This design was run with modified .lib files in place of the original ASAP7 PDK's. Gate delays, capacitances and power were changed (see the excerpt below), so these are not the results of the original ASAP7. The PDK's .lef, .gds and wire RC files are unchanged.

[config.mk]
export PLATFORM = asap7
export DESIGN_NAME = lsu_ctrl
export DESIGN_NICKNAME = d
export VERILOG_FILES = /design/src/rtl/lsu_ctrl.sv
export SDC_FILE = /design/constraint.sdc
export NUM_CORES = 1
export LEC_CHECK = 0
export BC_NLDM_LIB_FILES = /design/modified/asap7sc7p5t_AO_RVT_FF_nldm_211120.lib /design/modified/asap7sc7p5t_INVBUF_RVT_FF_nldm_220122.lib /design/modified/asap7sc7p5t_OA_RVT_FF_nldm_211120.lib /design/modified/asap7sc7p5t_SIMPLE_RVT_FF_nldm_211120.lib /design/modified/asap7sc7p5t_SEQ_RVT_FF_nldm_220123.lib
export BUFFER_PORTS_ARGS = -buffer_cell BUFx2_ASAP7_75t_R
export CAP_MARGIN = 15
export CORE_ASPECT_RATIO = 0.8
export CORE_MARGIN = 2
export CORE_UTILIZATION = 50
export CORNER = BC
export CTS_CLUSTER_DIAMETER = 5
export CTS_CLUSTER_SIZE = 12
export DETAILED_ROUTE_END_ITERATION = 8
export PLACE_DENSITY = 0.73
export SLEW_MARGIN = 20
export SYNTH_ARGS = -nofsm -noshare
export SYNTH_HDL_FRONTEND = slang
export SYNTH_SLANG_ARGS = --single-unit
[constraint.sdc]
# times in ps, capacitances in fF
create_clock -name Clk -period 240 [get_ports Clk]
set_input_delay 12 -clock Clk [delete_from_list [all_inputs] [get_ports Clk]]
set_output_delay 12 -clock Clk [all_outputs]
set_load 10 [all_outputs]
[src/rtl/lsu_ctrl.sv]
// rtl/lsu_ctrl.sv - load/store controller with sub-word read-modify-write
//
// Purpose: accepts one load or store at a time and drives a word-organised
// data memory. Handles byte/halfword/word sizes, sign or zero extension on
// loads, and merges sub-word stores into the existing memory word.
//
// Ports:
//   Clk, Rst_n          clock, asynchronous active-low reset
//   Req                 request, sampled only while idle
//   ReqWe               1 = store, 0 = load
//   ReqSize             00 byte, 01 halfword, 10 word, 11 reserved (faults)
//   ReqSigned           load extension: 1 = sign, 0 = zero
//   ReqAddr, ReqWdata   byte address and store data (sub-word in low bits)
//   Busy                high whenever not idle
//   Done, Misalign      one-cycle completion pulse and its fault flag
//   Rdata               last successful load result
//   MemAddr, MemDin     word address and write data to memory
//   MemWe               memory write enable
//   MemDout             combinational memory read data for MemAddr
module lsu_ctrl (
    input  logic        Clk,
    input  logic        Rst_n,
    input  logic        Req,
    input  logic        ReqWe,
    input  logic [1:0]  ReqSize,
    input  logic        ReqSigned,
    input  logic [31:0] ReqAddr,
    input  logic [31:0] ReqWdata,
    output logic        Busy,
    output logic        Done,
    output logic        Misalign,
    output logic [31:0] Rdata,
    output logic [31:0] MemAddr,
    output logic [31:0] MemDin,
    output logic        MemWe,
    input  logic [31:0] MemDout
);

    localparam logic [2:0] IDLE  = 3'd0;
    localparam logic [2:0] LOAD  = 3'd1;
    localparam logic [2:0] READ  = 3'd2;
    localparam logic [2:0] WRITE = 3'd3;
    localparam logic [2:0] DONE  = 3'd4;

    logic [2:0]  state;
    logic        we_q;
    logic [1:0]  size_q;
    logic        signed_q;
    logic [31:0] addr_q;
    logic [31:0] wdata_q;
    logic        fault_q;
    logic [31:0] merge_q;

    logic        req_misalign;
    logic [4:0]  lane_shift;
    logic [31:0] lane_mask;
    logic [31:0] lane_data;
    logic [31:0] load_data;
    logic [31:0] merged;

    always_comb begin
        req_misalign = 1'b0;
        case (ReqSize)
            2'b00:   req_misalign = 1'b0;
            2'b01:   req_misalign = ReqAddr[0];
            2'b10:   req_misalign = (ReqAddr[1:0] != 2'b00);
            default: req_misalign = 1'b1;
        endcase
    end

    // Little-endian lanes: a halfword lane is always 16-bit aligned once the
    // request is accepted, so the byte offset doubles as the half offset.
    assign lane_shift = {addr_q[1:0], 3'b000};
    assign lane_mask  = (size_q == 2'b00) ? (32'h0000_00FF << lane_shift)
                                          : (32'h0000_FFFF << lane_shift);
    assign lane_data  = MemDout >> lane_shift;

    always_comb begin
        load_data = MemDout;
        case (size_q)
            2'b00:   load_data = {{24{signed_q & lane_data[7]}}, lane_data[7:0]};
            2'b01:   load_data = {{16{signed_q & lane_data[15]}}, lane_data[15:0]};
            default: load_data = MemDout;
        endcase
    end

    assign merged = (MemDout & ~lane_mask) | ((wdata_q << lane_shift) & lane_mask);

    always_ff @(posedge Clk or negedge Rst_n) begin
        if (!Rst_n) begin
            state    <= IDLE;
            we_q     <= 1'b0;
            size_q   <= 2'b00;
            signed_q <= 1'b0;
            addr_q   <= 32'h0;
            wdata_q  <= 32'h0;
            fault_q  <= 1'b0;
            merge_q  <= 32'h0;
            Rdata    <= 32'h0;
        end else begin
            case (state)
                IDLE: begin
                    if (Req) begin
                        we_q     <= ReqWe;
                        size_q   <= ReqSize;
                        signed_q <= ReqSigned;
                        addr_q   <= ReqAddr;
                        wdata_q  <= ReqWdata;
                        fault_q  <= req_misalign;
                        if (req_misalign)
                            state <= DONE;
                        else if (!ReqWe)
                            state <= LOAD;
                        else if (ReqSize == 2'b10)
                            state <= WRITE;
                        else
                            state <= READ;
                    end
                end
                LOAD: begin
                    Rdata <= load_data;
                    state <= DONE;
                end
                READ: begin
                    merge_q <= merged;
                    state   <= WRITE;
                end
                WRITE:   state <= DONE;
                DONE:    state <= IDLE;
                default: state <= IDLE;
            endcase
        end
    end

    // Decoded straight from state so an asynchronous reset removes MemWe
    // immediately, even in the middle of the write cycle.
    assign Busy     = (state != IDLE);
    assign Done     = (state == DONE);
    assign Misalign = (state == DONE) && fault_q;
    assign MemWe    = (state == WRITE);
    assign MemAddr  = (state == IDLE) ? 32'h0 : {addr_q[31:2], 2'b00};
    assign MemDin   = (state != WRITE) ? 32'h0
                    : ((size_q == 2'b10) ? wdata_q : merge_q);

    logic unused_we;
    assign unused_we = we_q;

endmodule

[asap7_excerpts/config.mk]
# Excerpt of asap7/config.mk
# The design's config.mk overrides what is set with ?=.
export DONT_USE_CELLS          = *x1p*_ASAP7* *xp*_ASAP7*
export DONT_USE_CELLS          += SDF* ICG*
export IO_PLACER_H             ?= M4
export IO_PLACER_V             ?= M5
export MIN_ROUTING_LAYER       ?= M2
export MIN_CLK_ROUTING_LAYER   ?= M4
export MAX_ROUTING_LAYER       ?= M7
[asap7_excerpts/tech.lef]
# Excerpt of asap7/lef/asap7_tech_1x_201209.lef
LAYER M1
  TYPE ROUTING ;
  DIRECTION VERTICAL ;
  PITCH 0.036 ;
  WIDTH 0.018 ;
END M1
LAYER M2
  TYPE ROUTING ;
  DIRECTION HORIZONTAL ;
  WIDTH 0.018 ;
  PITCH 0.045 0.036 ;
END M2
LAYER M3
  TYPE ROUTING ;
  DIRECTION VERTICAL ;
  PITCH 0.036 ;
  WIDTH 0.018 ;
END M3
LAYER M4
  TYPE ROUTING ;
  DIRECTION HORIZONTAL ;
  PITCH 0.048 ;
  WIDTH 0.024 ;
END M4
LAYER M5
  TYPE ROUTING ;
  DIRECTION VERTICAL ;
  PITCH 0.048 ;
  WIDTH 0.024 ;
END M5
LAYER M6
  TYPE ROUTING ;
  DIRECTION HORIZONTAL ;
  PITCH 0.064 ;
  WIDTH 0.032 ;
END M6
LAYER M7
  TYPE ROUTING ;
  DIRECTION VERTICAL ;
  PITCH 0.064 ;
  WIDTH 0.032 ;
  TYPE ROUTING ;
  DIRECTION VERTICAL ;
END M7
# Excerpt of asap7/lef/asap7sc7p5t_28_R_1x_220121a.lef
SITE asap7sc7p5t
  CLASS CORE ;
  SIZE 0.054 BY 0.270 ;
END asap7sc7p5t
[asap7_excerpts/setRC.tcl]
# Excerpt of asap7/setRC.tcl
# kohm/um and fF/um, for estimates until the routed wires are extracted.
set_layer_rc -layer M2 -resistance 4.62311E-02 -capacitance 1.84542E-01
set_layer_rc -layer M3 -resistance 3.63251E-02 -capacitance 1.53955E-01
set_layer_rc -layer M4 -resistance 2.03083E-02 -capacitance 1.89434E-01
set_layer_rc -layer M5 -resistance 1.93005E-02 -capacitance 1.71593E-01
set_layer_rc -layer M6 -resistance 1.18619E-02 -capacitance 1.76146E-01
set_layer_rc -layer M7 -resistance 1.25311E-02 -capacitance 1.47030E-01
set_wire_rc -signal -resistance 3.23151E-02 -capacitance 1.73323E-01
set_wire_rc -clock -resistance 5.13971E-02 -capacitance 1.44549E-01
[asap7_excerpts/modified/cells.lib]
/* modified .lib (not the original values) */
/* Excerpt of the modified library that the flow read. Cells: for some kinds of gate, the type with
   the most total area after synthesis of run 1. Some cells of the worst setup path after synthesis
   of run 1 are included. Some of that path's arcs have their delay table, with only the index
   points near the path's slews and loads. Where several tables fit an arc's edges, the slowest sets
   its delay; tables that set no delay on this path are left out. Further tables are examples, with
   their first few index points only. All files have the units and conditions of the first. Other
   cells, attributes and tables are omitted. */
/* /design/modified/asap7sc7p5t_AO_RVT_FF_nldm_211120.lib (modified) */
library (asap7sc7p5t_AO_RVT_FF_nldm_211120) {
  delay_model : table_lookup;
  capacitive_load_unit (1,ff);
  leakage_power_unit : "1pW";
  time_unit : "1ps";
  voltage_unit : "1V";
  nom_voltage : 0.77;
  lu_table_template (delay_template_7x7_x1) {
    variable_1 : input_net_transition;
    variable_2 : total_output_net_capacitance;
  }
  power_lut_template (power_template_7x7_x1) {
    variable_1 : input_transition_time;
    variable_2 : total_output_net_capacitance;
  }
  cell (AO21x1_ASAP7_75t_R) {
    area : 0.08748;
    leakage_power () {
      value : 43.468;
    }
    pin (Y) {
      direction : output;
      function : "(A1 * A2) + (B)";
      timing () {
        related_pin : "A1";
        timing_sense : positive_unate;
        timing_type : combinational;
        cell_rise (delay_template_7x7_x1) {
          index_1 ("5, 10, 20");
          index_2 ("0.72, 1.44, 2.88");
          values ( \
            "11.198, 13.2638, 16.9639", \
            "11.9953, 14.0645, 17.7597", \
            "13.3155, 15.4225, 19.157" \
          );
        }
      }
      internal_power () {
        related_pin : "B";
        when : "(!A1 * !A2)";
        rise_power (power_template_7x7_x1) {
          index_1 ("5, 10, 20");
          index_2 ("0.72, 1.44");
          values ( \
            "0.0647728, 0.06782", \
            "0.0616626, 0.0641701", \
            "0.0598416, 0.0621145" \
          );
        }
      }
    }
    pin (A1) {
      direction : input;
      capacitance : 0.465006;
      rise_capacitance : 0.465006;
      fall_capacitance : 0.458698;
    }
    pin (A2) {
      direction : input;
      capacitance : 0.47563;
      rise_capacitance : 0.47563;
      fall_capacitance : 0.475501;
    }
    pin (B) {
      direction : input;
      capacitance : 0.475847;
      rise_capacitance : 0.470113;
      fall_capacitance : 0.475847;
    }
  }
}
/* /design/modified/asap7sc7p5t_INVBUF_RVT_FF_nldm_220122.lib (modified) */
library (asap7sc7p5t_INVBUF_RVT_FF_nldm_211120) {
  lu_table_template (delay_template_7x7_x1) {
    variable_1 : input_net_transition;
    variable_2 : total_output_net_capacitance;
  }
  cell (BUFx2_ASAP7_75t_R) {
    area : 0.0729;
    leakage_power () {
      value : 35.6612;
    }
    pin (Y) {
      direction : output;
      function : "A";
    }
    pin (A) {
      direction : input;
      capacitance : 0.536649;
      rise_capacitance : 0.536649;
      fall_capacitance : 0.536337;
    }
  }
  cell (BUFx6f_ASAP7_75t_R) {
    area : 0.1458;
    pin (Y) {
      direction : output;
      function : "A";
      timing () {
        related_pin : "A";
        timing_sense : positive_unate;
        timing_type : combinational;
        cell_rise (delay_template_7x7_x1) {
          index_1 ("10, 20");
          index_2 ("5.76, 11.52");
          values ( \
            "14.7342, 17.7044", \
            "17.3401, 20.3232" \
          );
        }
      }
    }
    pin (A) {
      direction : input;
      capacitance : 1.23984;
      rise_capacitance : 1.23984;
      fall_capacitance : 1.23655;
    }
  }
  cell (INVx1_ASAP7_75t_R) {
    area : 0.04374;
    leakage_power () {
      value : 17.9389;
    }
    pin (Y) {
      direction : output;
      function : "!A";
      timing () {
        related_pin : "A";
        timing_sense : negative_unate;
        timing_type : combinational;
        cell_fall (delay_template_7x7_x1) {
          index_1 ("5, 10");
          index_2 ("0.72, 1.44, 2.88");
          values ( \
            "6.1955, 8.42, 12.8427", \
            "7.80177, 10.4765, 15.008" \
          );
        }
      }
    }
    pin (A) {
      direction : input;
      capacitance : 0.560647;
      rise_capacitance : 0.560616;
      fall_capacitance : 0.560647;
    }
  }
}
/* /design/modified/asap7sc7p5t_OA_RVT_FF_nldm_211120.lib (modified) */
library (asap7sc7p5t_OA_RVT_FF_nldm_211120) {
  lu_table_template (delay_template_7x7_x1) {
    variable_1 : input_net_transition;
    variable_2 : total_output_net_capacitance;
  }
  cell (OA211x2_ASAP7_75t_R) {
    area : 0.11664;
    leakage_power () {
      value : 57.1324;
    }
    pin (Y) {
      direction : output;
      function : "(A1 * B * C) + (A2 * B * C)";
      timing () {
        related_pin : "C";
        timing_sense : positive_unate;
        timing_type : combinational;
        when : "(A1 * A2 * B)";
        cell_fall (delay_template_7x7_x1) {
          index_1 ("10, 20, 40");
          index_2 ("5.76, 11.52, 23.04");
          values ( \
            "44.5451, 54.0399, 71.2109", \
            "48.5678, 58.1072, 75.3162", \
            "57.2805, 66.7757, 83.9568" \
          );
        }
      }
    }
    pin (A1) {
      direction : input;
      capacitance : 0.562813;
      rise_capacitance : 0.558105;
      fall_capacitance : 0.562813;
    }
    pin (A2) {
      direction : input;
      capacitance : 0.593236;
      rise_capacitance : 0.59287;
      fall_capacitance : 0.593236;
    }
    pin (B) {
      direction : input;
      capacitance : 0.454498;
      rise_capacitance : 0.454498;
      fall_capacitance : 0.447503;
    }
    pin (C) {
      direction : input;
      capacitance : 0.465151;
      rise_capacitance : 0.465151;
      fall_capacitance : 0.456708;
    }
  }
}
/* /design/modified/asap7sc7p5t_SIMPLE_RVT_FF_nldm_211120.lib (modified) */
library (asap7sc7p5t_SIMPLE_RVT_FF_nldm_250407) {
  lu_table_template (delay_template_7x7) {
    variable_1 : input_net_transition;
    variable_2 : total_output_net_capacitance;
  }
  power_lut_template (power_template_7x7) {
    variable_1 : input_transition_time;
    variable_2 : total_output_net_capacitance;
  }
  cell (AND2x2_ASAP7_75t_R) {
    area : 0.08748;
    cell_leakage_power : 42.0392;
    leakage_power () {
      value : 42.0392;
    }
    pin (Y) {
      direction : output;
      function : "(A * B)";
    }
    pin (A) {
      direction : input;
      capacitance : 0.480698;
      rise_capacitance : 0.480698;
      fall_capacitance : 0.471101;
    }
    pin (B) {
      direction : input;
      capacitance : 0.490459;
      rise_capacitance : 0.489718;
      fall_capacitance : 0.490459;
    }
  }
  cell (AND3x1_ASAP7_75t_R) {
    area : 0.08748;
    pin (Y) {
      direction : output;
      function : "(A * B * C)";
      timing () {
        related_pin : "B";
        timing_sense : positive_unate;
        timing_type : combinational;
        cell_fall (delay_template_7x7) {
          index_1 ("10, 20");
          index_2 ("2.88, 5.76");
          values ( \
            "23.315, 32.0869", \
            "26.9029, 35.6974" \
          );
        }
      }
    }
    pin (A) {
      direction : input;
      capacitance : 0.555324;
      rise_capacitance : 0.554559;
      fall_capacitance : 0.555324;
    }
    pin (B) {
      direction : input;
      capacitance : 0.52058;
      rise_capacitance : 0.52058;
      fall_capacitance : 0.511085;
    }
    pin (C) {
      direction : input;
      capacitance : 0.548604;
      rise_capacitance : 0.548604;
      fall_capacitance : 0.538456;
    }
  }
  cell (NAND2x1_ASAP7_75t_R) {
    area : 0.08748;
    cell_leakage_power : 46.0044;
    leakage_power () {
      value : 46.0044;
    }
    pin (Y) {
      direction : output;
      function : "(!A) + (!B)";
      timing () {
        related_pin : "A";
        timing_sense : negative_unate;
        timing_type : combinational;
        cell_rise (delay_template_7x7) {
          index_1 ("5, 10, 20");
          index_2 ("0.72, 1.44, 2.88");
          values ( \
            "7.67739, 9.65963, 13.5128", \
            "9.30004, 11.2941, 15.1735", \
            "12.1714, 14.544, 18.5764" \
          );
        }
      }
    }
    pin (A) {
      direction : input;
      capacitance : 0.830815;
      rise_capacitance : 0.830815;
      fall_capacitance : 0.804889;
    }
    pin (B) {
      direction : input;
      capacitance : 0.832023;
      rise_capacitance : 0.830784;
      fall_capacitance : 0.832023;
    }
  }
  cell (NOR2x1_ASAP7_75t_R) {
    area : 0.08748;
    cell_leakage_power : 24.3126;
    leakage_power () {
      value : 24.3126;
    }
    pin (Y) {
      direction : output;
      function : "(!A * !B)";
      timing () {
        related_pin : "A";
        timing_sense : negative_unate;
        timing_type : combinational;
        cell_rise (delay_template_7x7) {
          index_1 ("5, 10");
          index_2 ("0.72, 1.44");
          values ( \
            "6.6585, 8.51233", \
            "7.85451, 9.76751" \
          );
        }
      }
      internal_power () {
        related_pin : "B";
        rise_power (power_template_7x7) {
          index_1 ("5, 10");
          index_2 ("0.72, 1.44, 2.88");
          values ( \
            "0.501188, 0.512771, 0.522086", \
            "0.488311, 0.497916, 0.510574" \
          );
        }
      }
    }
    pin (A) {
      direction : input;
      capacitance : 1.20928;
      rise_capacitance : 1.16855;
      fall_capacitance : 1.20928;
    }
    pin (B) {
      direction : input;
      capacitance : 1.22565;
      rise_capacitance : 1.22565;
      fall_capacitance : 1.22348;
    }
  }
  cell (OR3x1_ASAP7_75t_R) {
    area : 0.08748;
    cell_leakage_power : 32.0349;
    leakage_power () {
      value : 32.0349;
    }
    pin (Y) {
      direction : output;
      function : "(A) + (B) + (C)";
      timing () {
        related_pin : "A";
        timing_sense : positive_unate;
        timing_type : combinational;
        cell_rise (delay_template_7x7) {
          index_1 ("5, 10");
          index_2 ("0.72, 1.44");
          values ( \
            "9.78582, 11.8248", \
            "11.1644, 13.2059" \
          );
        }
      }
    }
    pin (A) {
      direction : input;
      capacitance : 0.634084;
      rise_capacitance : 0.634084;
      fall_capacitance : 0.632893;
    }
    pin (B) {
      direction : input;
      capacitance : 0.594791;
      rise_capacitance : 0.583416;
      fall_capacitance : 0.594791;
    }
    pin (C) {
      direction : input;
      capacitance : 0.62688;
      rise_capacitance : 0.614168;
      fall_capacitance : 0.62688;
    }
  }
  cell (TIEHIx1_ASAP7_75t_R) {
    area : 0.04374;
    cell_leakage_power : 0.579447;
    leakage_power () {
      value : 0.579447;
    }
    pin (H) {
      direction : output;
      function : "1";
    }
  }
}
/* /design/modified/asap7sc7p5t_SEQ_RVT_FF_nldm_220123.lib (modified) */
library (asap7sc7p5t_SEQ_RVT_FF_nldm_220123) {
  lu_table_template (delay_template_7x7) {
    variable_1 : input_net_transition;
    variable_2 : total_output_net_capacitance;
  }
  power_lut_template (passive_power_template_7x1) {
    variable_1 : input_transition_time;
  }
  cell (DFFASRHQNx1_ASAP7_75t_R) {
    area : 0.37908;
    leakage_power () {
      value : 68.6416;
    }
    pin (QN) {
      direction : output;
      function : "IQN";
      timing () {
        related_pin : "CLK";
        timing_sense : non_unate;
        timing_type : rising_edge;
        cell_rise (delay_template_7x7) {
          index_1 ("5, 10");
          index_2 ("0.72, 1.44");
          values ( \
            "28.0774, 30.7616", \
            "29.2288, 31.9208" \
          );
        }
      }
    }
    pin (CLK) {
      direction : input;
      capacitance : 0.49812;
      rise_capacitance : 0.49812;
      fall_capacitance : 0.497928;
      internal_power () {
        when : "(!D * !RESETN * !SETN * !QN)";
        rise_power (passive_power_template_7x1) {
          index_1 ("5, 10, 20");
          values ( \
            "0.24753, 0.243948, 0.240479" \
          );
        }
      }
    }
    pin (D) {
      direction : input;
      capacitance : 0.617195;
      rise_capacitance : 0.617195;
      fall_capacitance : 0.614306;
    }
    pin (RESETN) {
      direction : input;
      capacitance : 0.79488;
      rise_capacitance : 0.79488;
      fall_capacitance : 0.7923;
    }
    pin (SETN) {
      direction : input;
      capacitance : 1.15282;
      rise_capacitance : 1.15049;
      fall_capacitance : 1.15282;
    }
    ff (IQN,IQNN) {
      clear : "!SETN";
      clocked_on : "CLK";
      next_state : "!D";
      preset : "!RESETN";
    }
  }
}
# results with the modified .lib
# [Cells and area after synthesis of run 1, for the excerpt's cell types]
[synth_cell_usage] cell_type="DFFASRHQNx1" n=135 total_area_um2=51.176
[synth_cell_usage] cell_type="AO21x1" n=109 total_area_um2=9.535
[synth_cell_usage] cell_type="NOR2x1" n=108 total_area_um2=9.448
[synth_cell_usage] cell_type="OA211x2" n=64 total_area_um2=7.465
[synth_cell_usage] cell_type="NAND2x1" n=71 total_area_um2=6.211
[synth_cell_usage] cell_type="BUFx2" n=68 total_area_um2=4.957
[synth_cell_usage] cell_type="INVx1" n=104 total_area_um2=4.549
[synth_cell_usage] cell_type="AND2x2" n=17 total_area_um2=1.487
[synth_cell_usage] cell_type="AND3x1" n=14 total_area_um2=1.225
[synth_cell_usage] cell_type="BUFx6f" n=8 total_area_um2=1.166
[synth_cell_usage] cell_type="OR3x1" n=6 total_area_um2=0.525
[synth_cell_usage] cell_type="TIEHIx1" n=1 total_area_um2=0.044
[synth_cell_usage] cell_type="types not in the excerpt (26)" n=149 total_area_um2=19.552
[synth_cell_usage] cell_type="total" n=854 total_area_um2=117.340

# [Cell delays on the worst setup path before layout of run 1]
# Ideal clock, no wire load.
[synth_path_start] path_type="register -> output" launch_clk_at_ps=0.0
[synth_path_arcs] cell_type="DFFASRHQNx1" arc="CLK to QN" edges="rise to rise" in_slew_ps=0.0 load_fF=1.24 cell_delay_ps=28.9
[synth_path_arcs] cell_type="BUFx6f" arc="A to Y" edges="rise to rise" in_slew_ps=13.0 load_fF=6.23 cell_delay_ps=15.7
[synth_path_arcs] cell_type="INVx1" arc="A to Y" edges="rise to fall" in_slew_ps=9.9 load_fF=1.11 cell_delay_ps=9.2
[synth_path_arcs] cell_type="AND3x1" arc="B to Y" edges="fall to fall" in_slew_ps=10.8 load_fF=2.98 cell_delay_ps=23.9
[synth_path_arcs] cell_type="BUFx2" arc="A to Y" edges="fall to fall" in_slew_ps=22.0 load_fF=14.11 cell_delay_ps=35.3
[synth_path_arcs] cell_type="OA211x2" arc="C to Y" edges="fall to fall" in_slew_ps=38.4 load_fF=10.00 cell_delay_ps=63.6
[synth_path_end] t_arrival_ps=176.6 t_required_ps=228.0 slack_ps=51.4

# results with the modified .lib
==> results.yml, run 1 <==
route:
  m2_length_mm: 1.18
  ant_nets: 0
  first_pass_iters: 4
  drt-total-wl_mm: 3.79
  avgRoutedWirePerCell_um: 2.36
  drc: 0
  drt_iter0_markers: 364
  vias_per_cell: 6.95
  routed-wl-m3_mm: 1.85
  num_vias: 11147
  m4WireLength_um: 564
layout:
  diodes: 0
  fin_nets: 1594
  fin_cells: 1604
  layout-drive-gt1-share_pct: 49.3
  fillerInstances: 1074
  synthToLayoutAreaGrowth_pct: 44.9
clocking:
  cts_root_buf: "BUFx4"
  cts_buffers: 17
  htreeDepth: 4
  clock_path_buffers: 2
  clkSinkCount: 135
  tritoncts: "built"
  clkLatencyLatePin_ps: 64
  clk_pin_slew_ps: 13
logic_synthesis:
  synth_xor_area_share_pct: 0
  synth_cells: 854
  yosysUniqueCellTypes: 38
  yosysTopAreaCell: "DFFASRHQNx1"
  ys_seq_area_share_pct: 43.6
  yosys_most_used_dff: "DFFASRHQNx1"
  syn_area_per_cell_um2: 0.137
  ys_top_cells_by_area: "DFFASRHQNx1 44%, AO21x1 8.1%, NOR2x1 8.1%"
  yosysWarningCount: 1
  synth-simple-area-share_pct: 16.6
  synth-compound-area-share_pct: 29.6
  async_flop_share_pct: 100
  ys_seq_elements: 135
  synth_top_area_share_pct: 43.6
  synth_area_um2: 117
  synth_comb_area_leader: "compound AO/OA/AOI/OAI gates"
  yosys.area_share.adder_pct: 0
global_routing:
  grt_pass1_wl_mm: 5.23
  overflow: 0
  grt_pass1_vias: 9703
  grt_max_degree: 57
  track_usage_pct: 10.8
min_path:
  hold_path_end: "addr_q[26]"
  hp-start: "ReqAddr[26]"
  hold-path-cell-count: 5
  hp-class: "in2reg"
critical_path:
  reg2reg_depth: 7
  reg2reg_slack_ps: 21
  r2r_start: "state[1]"
  arrival_ps: 234
  end_kind: "output pin"
  critPathKind: "reg2out"
  path_buf_inv: 4
  cpLargestDelayFamily: "buffers and inverters"
  worst-endpoint-required_ps: 228
  crit_path_frequent_cell: "BUFx3"
  cp_slowest_cell: "DFFASRHQNx1"
  worstPathCellList: "BUFx3 -> AND3x4 -> BUFx12f -> INVx1 -> BUFx3"
  cpPeakStageDelay_ps: 33
  start_kind: "flop"
  crit_fanout: 31
  r2r-end: "addr_q[18]"
timing:
  tns_ps: -23.3
  timing.final.crit_share_pct: 103
  worst_pin_slew_ps: 133
  fin_crit_ps: 246
  rsz0062_at_grt: "true"
  slew_headroom_pct: 58.5
  fin_ws_ps: -6.47
  drv_slew: 0
  max_freq_ghz: 4.06
  setup_viol: 8
  clock_skew_ps: 4.20
  final_hold_viol_count: 0
power:
  power_leakage_nw: 39.8
  power_mw: 5.74
  p_per_area_nw_per_um2: 33800
  ir_worst_vdd_mv: 10.9
placement:
  dp_cells: 1232
  gp_congestion: 0.592
  dp_hpwl_mm: 2.42
  pre_cts_slack_ps: 38.1
  portBuffers: 200
floorplanning:
  core_area_um2: 230
  die_h_um: 17.7
  start_util_pct: 50.9
  pin_count: 203
  die_x_um: 21.1
  rows: 50
  dieArea_um2: 374
run:
  maxCapViolations: 0
outcome:
  status: "complete, but fails checks"
  violations: "setup timing"
-- area by class of cell --
cell class | count | area (um^2) | area share [%]
clock inverters | 15 | 3.06 | 1.80
inverters | 106 | 4.69 | 2.76
flip-flops and latches | 135 | 51.2 | 30.1
clock buffers | 17 | 3.37 | 1.98
well taps | 100 | 2.92 | 1.72
tie cells | 137 | 5.99 | 3.52
repair buffers | 568 | 44.4 | 26.1
multi-input cells | 526 | 54.4 | 32.0
-- per-layer routing --
layer  vias to the layer above  track usage, %
M7                           -               0
M6                           4               0
M5                           4            3.41
M4                         197            4.85
M3                        1058            21.3
M2                        5853            23.6
M1                        4031               -
-- worst max path at each step --
stage / startpoint / end / slack (ps) / cells past startpoint
final: state[1] / Busy / -6 / 5
after global routing: state[1] / Busy / -10 / 5
after detailed placement: state[1] / MemDin[28] / 38 / 5
after global placement: state[1] / MemDin[28] / 41 / 5
after CTS: state[0] / MemDin[19] / 0.05 / 5
after floorplan: state[1] / MemDin[22] / 51 / 5
-- power by group --
| group | total [mW] | internal, mW | switching, mW |
|---|---|---|---|
| combinational | 3.57 | 1.12 | 2.45 |
| clock | 0.675 | 0.269 | 0.405 |
| sequential | 1.49 | 1.10 | 0.392 |
-- logic make-up (layout without fill, tap and decap cells) --
kind of cell	Yosys count	after routing
AO/OA/AOI/OAI	305	305
AND/OR/NAND/NOR	221	221
buffers and inverters	191	706
flip-flops	135	135
other	2	137
-- cells in the mapped netlist (all sizes together), types with 6 or more instances --
library cell / n
AND2: 17
BUF: 85
NAND2: 71
DFFASRHQN: 135
AND3: 15
OA211: 64
INV: 106
AO22: 15
OA222: 7
AOI21: 27
AO32: 16
OR3: 6
AO222: 8
OA31: 9
AOI22: 8
OAI21: 7
NOR2: 108
AO21: 119
OA21: 17
-- worst register-to-register path, delay by kind of cell, from the launching register on --
family | cells | stage delay (ps)
AO/OA/AOI/OAI | 1 | 16
AND/OR/NAND/NOR | 3 | 97
flip-flops | 1 | 33
buffers and inverters | 3 | 69
-- stage by stage --
stage	utilization (%)	area, um^2	hold WS (ps)
after global routing	73.8	170	-0.361
after CTS	70.6	163	-17.2
after floorplan	-	123	-0.846
final	73.8	170	0.744
after global placement	59.3	137	27.6
after detailed placement	59.3	137	27.8
-- flip-flops by register name (all words and copies together) (netlist names) --
register	flops
signed_q	1
addr_q	32
state	3
size_q	2
fault_q	1
wdata_q	32
Rdata	32
merge_q	32
-- repair_timing --
action                                 in CTS  in global routing
endpoints found under the hold margin     170                 86
setup endpoints to repair                  35                 63
setup buffers                               4                  2
pin swaps                                  18                 19
resized for setup                          31                 56
hold buffers                              255                 77
gates cloned                                0                  2
-- placed cells by master, fill, tap and decap left out, types with 10 or more instances in the layout --
cell type	count
AND2x2	16
AND3x1	13
AO21x1	109
AO21x2	10
AO22x1	15
AO32x1	16
AOI21x1	27
BUFx10	16
BUFx2	486
BUFx3	49
BUFx4f	12
BUFx6f	19
DFFASRHQNx1	135
INVx1	103
NAND2x1	70
NOR2x1	108
OA211x2	64
OA21x2	17
TIEHIx1	135
Note: power is estimated with default switching activity, not from simulation.
==> inputs of run 2 (changes only) <==
--- a/config.mk
+++ b/config.mk
@@ -12,6 +12,7 @@
 export CORE_MARGIN = 2
 export CORE_UTILIZATION = 50
 export CORNER = BC
+export CTS_BUF_LIST = BUFx8_ASAP7_75t_R
 export CTS_CLUSTER_DIAMETER = 5
 export CTS_CLUSTER_SIZE = 12
 export DETAILED_ROUTE_END_ITERATION = 8
# results with the modified .lib
==> run 2 against run 1 <==
The run ends with hold timing unresolved. Sequential share of layout area is 1.9 points higher. Total power fell by 4.7%. Critical path depth is the same. Die area did not move. Hold slack worse by 1.3 ps. Non-clock buffer count down 114. First-iteration DRC count grew 13%. Design area fell by 5.9%. Wire length fell by 9.3%. Clock power shrank 9.9%. Global-route usage is 0.33 points lower.
==> results.yml, run 2 (synthesized netlist as in run 1, its figures left out) <==
clocking:
  cts_root_buf: "BUFx8"
  clkSinkCount: 135
  tritoncts: "built"
  clk_pin_slew_ps: 14
  clkLatencyLatePin_ps: 53
  cts_buffers: 17
  htreeDepth: 4
  clock_path_buffers: 2
critical_path:
  crit_start: "state[1]"
  cpLargestDelayFamily: "buffers and inverters"
  cp_slowest_cell: "DFFASRHQNx1"
  r2r_start: "state[1]"
  cpPeakStageDelay_ps: 33
  worstPathCellList: "BUFx3 -> AND3x2 -> BUFx10 -> NOR2x1 -> BUFx2"
  arrival_ps: 225
  crit_fanout: 31
  start_kind: "flop"
  worst-endpoint-required_ps: 228
  critPathKind: "reg2out"
  end_kind: "output pin"
  path_buf_inv: 3
layout:
  fin_cells: 1490
  synthToLayoutAreaGrowth_pct: 36.3
  diodes: 0
  final_area_um2: 160
  layout_common_cells: "394 x BUFx2, 135 x DFFASRHQNx1, 135 x TIEHIx1"
  layout-drive-gt1-share_pct: 45.0
  fin_nets: 1480
  final_common_cell: "BUFx2"
  finalCoreUtilization_pct: 69.4
  fillerInstances: 1177
power:
  ir_worst_vdd_mv: 12.3
  p_per_area_nw_per_um2: 34200
  power_leakage_nw: 36.5
route:
  drc: 0
  routed-wl-m3_mm: 1.68
  vias_per_cell: 6.97
  drt-total-wl_mm: 3.43
  ant_nets: 0
  num_vias: 10387
  first_pass_iters: 4
  m2_length_mm: 1.11
  avgRoutedWirePerCell_um: 2.30
  m4WireLength_um: 485
  drt_iter0_markers: 412
placement:
  pre_cts_slack_ps: 38.1
  dp_hpwl_mm: 2.42
  dp_cells: 1232
  placed_cell_area_um2: 137
  gp_congestion: 0.592
  portBuffers: 200
floorplanning:
  core_area_um2: 230
  pin_count: 203
  dieArea_um2: 374
  rows: 50
  die_h_um: 17.7
  die_x_um: 21.1
  start_util_pct: 50.9
outcome:
  violations: "hold timing"
  status: "complete, but fails checks"
timing:
  tns_ps: 0
  setup_viol: 0
  drv_slew: 0
  max_freq_ghz: 4.22
  final_hold_viol_count: 1
  fin_ws_ps: 2.77
  timing.final.crit_share_pct: 98.8
  clock_skew_ps: 8.29
  whs_ps: -0.572
  slew_headroom_pct: 64.4
  worst_pin_slew_ps: 114
  fin_crit_ps: 237
min_path:
  hp-start: "ReqAddr[0]"
  hp-class: "in2reg"
global_routing:
  grt_pass1_vias: 9349
  grt_max_degree: 57
  grt_pass1_wl_mm: 5.07
  track_usage_pct: 10.5
  overflow: 0
run:
  maxCapViolations: 0
## run 2: cell types whose count changed in the layout (fill, tap and decap cells not counted), moves of 3 or more
cell | before | now
BUFx3 | 49 | 46
BUFx2 | 486 | 394
BUFx10 | 16 | 2
BUFx4f | 12 | 2
BUFx6f | 19 | 10
BUFx8 | 0 | 17
## run 2: metal layers
layer	up-vias	global-route usage, %	part of all wire [%]
M7	-	0	0
M6	6	0	0
M5	6	3.44	4.5
M4	157	4.62	14
M3	862	20.7	49
M2	5553	22.8	32
M1	3803	-	-
## run 2: metrics by stage
step,power (mW),hold slack [ps]
floorplan,4.19,-0.846
global route,5.65,0.0744
CTS,5.40,0.0638
finish,5.47,-0.572
detailed placement,4.63,27.8
global placement,4.61,27.6
## run 2: layout make-up
cell class / instances / area (um^2) / share of cell area (%)
Clock buffer: 17 / 2.97 / 1.86
Clock inverter: 15 / 3.06 / 1.91
Inverter: 106 / 4.68 / 2.93
Multi-Input combinational cell: 526 / 54.3 / 33.9
Sequential cell: 135 / 51.2 / 32.0
Tap cell: 100 / 2.92 / 1.82
Tie cell: 137 / 5.99 / 3.75
Timing Repair Buffer: 454 / 34.8 / 21.8
## run 2: timing repair
action / CTS / global route
gates cloned: 0 / 0
resized for setup: 1 / 34
setup buffers: 3 / 1
endpoints found under the hold margin: 134 / 31
hold buffers: 204 / 18
pin swaps: 12 / 17
endpoints found under the setup margin: 32 / 50
## run 2: worst paths after layout
| check | to | slack [ps] | depth (start not counted) |
|---|---|---|---|
| worst max register to register | addr_q[18] | 19 | 7 |
| max in group asynchronous | wdata_q[20] | 172 | 5 |
| worst min register to register | Rdata[12] | 29 | 1 |
| min in group asynchronous | Rdata[25] | 8 | 4 |
| worst max-delay path | MemAddr[6] | 3 | 5 |
| worst min-delay path | addr_q[0] | -0.6 | 4 |
## run 2: power by group
group | internal [mW] | switching (mW)
clock | 0.224 | 0.384
combinational | 1.02 | 2.36
sequential | 1.10 | 0.384
total | 2.34 | 3.13
## run 2: worst reg2reg max path: stages, from the launching register on
cell and delay [ps]:
DFFASRHQNx1 33, BUFx3 20, AND3x2 33, AND2x4 44
BUFx6f 37, NOR2x1 20, AO21x1 16, BUFx2 13
==> inputs of run 3 (changes only) <==
==> constraint.sdc (replaced) <==
# times in ps, capacitances in fF
create_clock -name Clk -period 250 [get_ports Clk]
set_input_delay 12.5 -clock Clk [delete_from_list [all_inputs] [get_ports Clk]]
set_output_delay 12.5 -clock Clk [all_outputs]
set_load 10 [all_outputs]
# results with the modified .lib
==> run 3 against run 2 <==
Hold slack better by 1.8 ps. Design area shrank 2.0%. Worst setup slack better by 6.4 ps. Largest power group unchanged. Sequential cell count unchanged. Combinational power decreased by 6.8%. Largest cell class unchanged. Clock skew decreased by 4.6 ps. Sequential power fell by 4%. Critical endpoint is now MemAddr[5]. Total power is 5.7% lower. The run now ends clean. Cell count fell by 2.4%. First-iteration DRC count shrank 26%. Global-route usage is essentially flat. Non-clock buffer count decreased by 36.
==> results.yml, run 3 (synthesized netlist as in run 1, its figures left out) <==
placement:
  dp_hpwl_mm: 2.38
  dp_cells: 1230
  placed_cell_area_um2: 136
  gp_congestion: 0.587
  portBuffers: 200
  pre_cts_slack_ps: 48.1
timing:
  whs_ps: 1.26
  slew_headroom_pct: 62.5
  max_freq_ghz: 4.15
  fin_crit_ps: 241
  drv_slew: 0
  tns_ps: 0
  setup_viol: 0
  worst_pin_slew_ps: 120
  rsz0062_at_grt: "false"
  fin_ws_ps: 9.19
  clock_skew_ps: 3.64
  final_hold_viol_count: 0
  timing.final.crit_share_pct: 96.3
critical_path:
  end_kind: "output pin"
  worstPathCellList: "AND3x2 -> BUFx4 -> NOR2x1 -> BUFx2"
  crit_fanout: 31
  arrival_ps: 228
  cp_slowest_cell: "BUFx4"
  worst-endpoint-required_ps: 238
  path_buf_inv: 2
  start_kind: "flop"
  cpLargestDelayFamily: "buffers and inverters"
  cpPeakStageDelay_ps: 41
  critPathKind: "reg2out"
clocking:
  htreeDepth: 4
  tritoncts: "built"
  clock_path_buffers: 2
  cts_root_buf: "BUFx8"
  clkSinkCount: 135
  clkLatencyLatePin_ps: 49
  cts_buffers: 17
  clk_pin_slew_ps: 14
route:
  num_vias: 10148
  ant_nets: 0
  drt-total-wl_mm: 3.31
  drc: 0
  avgRoutedWirePerCell_um: 2.28
  first_pass_iters: 4
  drt_iter0_markers: 304
  vias_per_cell: 6.98
layout:
  layout_common_cells: "389 x BUFx2, 135 x DFFASRHQNx1, 135 x TIEHIx1"
  final_common_cell: "BUFx2"
  fillerInstances: 1224
  fin_nets: 1444
  diodes: 0
  fin_cells: 1454
  layout-drive-gt1-share_pct: 43.6
  synthToLayoutAreaGrowth_pct: 33.6
  final_area_um2: 157
  finalCoreUtilization_pct: 68.1
run:
  maxCapViolations: 0
floorplanning:
  die_x_um: 21.1
  dieArea_um2: 374
  start_util_pct: 50.9
  die_h_um: 17.7
  core_area_um2: 230
  rows: 50
  pin_count: 203
global_routing:
  grt_pass1_wl_mm: 5.05
  grt_pass1_vias: 9198
  overflow: 0
  grt_max_degree: 39
  track_usage_pct: 10.5
power:
  p_per_area_nw_per_um2: 32900
  ir_worst_vdd_mv: 8.31
  power_mw: 5.16
  power_leakage_nw: 35.4
min_path:
  hp-class: "in2reg"
outcome:
  status: "completed"
==> run 3: worst min-delay path, cell delays in order <==
cell and delay [ps]:
BUFx2 11, BUFx2 12, BUFx2 12, AO21x1 12
==> run 3: path summary, 6_finish.rpt <==
path	from	slack, ps	end	cells after the start
min	ReqAddr[5]	1	addr_q[5]	4
min in group asynchronous	Rst_n	11	addr_q[1]	4
max reg2reg	state[0]	44	addr_q[17]	6
max in group asynchronous	Rst_n	199	Rdata[29]	4
max	state[0]	9	MemAddr[5]	4
min reg2reg	Rdata[11]	29	Rdata[11]	1
==> run 3: area by class of cell <==
cell class	count	area (um^2)	share of cell area, %
Clock buffer	17	2.97	1.90
Clock inverter	15	3.25	2.07
Inverter	106	4.68	2.99
Multi-Input combinational cell	526	54.3	34.7
Sequential cell	135	51.2	32.6
Tap cell	100	2.92	1.86
Tie cell	137	5.99	3.82
Timing Repair Buffer	418	31.5	20.1
==> run 3: power by group <==
group          leakage, nW  internal (mW)  switching [mW]
Clock                 1.78          0.215           0.372
Sequential            5.69           1.06           0.362
Combinational         27.9          0.922            2.23
==> run 3: repair_timing <==
item	4_1_cts	5_1_grt
setup buffers	2	0
hold buffers	188	2
resized for setup	1	2
endpoints found under the setup margin	32	42
hold endpoints to repair	122	2
pin swaps	0	18
==> run 3: layer usage <==
| metal | vias to the layer above | routed length (um) | track usage, % |
|---|---|---|---|
| M7 | - | 0 | 0 |
| M6 | 2 | 0 | 0 |
| M5 | 2 | 163 | 3.56 |
| M4 | 148 | 485 | 4.59 |
| M1 | 3731 | - | - |
| M2 | 5405 | 1070 | 22.5 |
| M3 | 860 | 1600 | 20.8 |
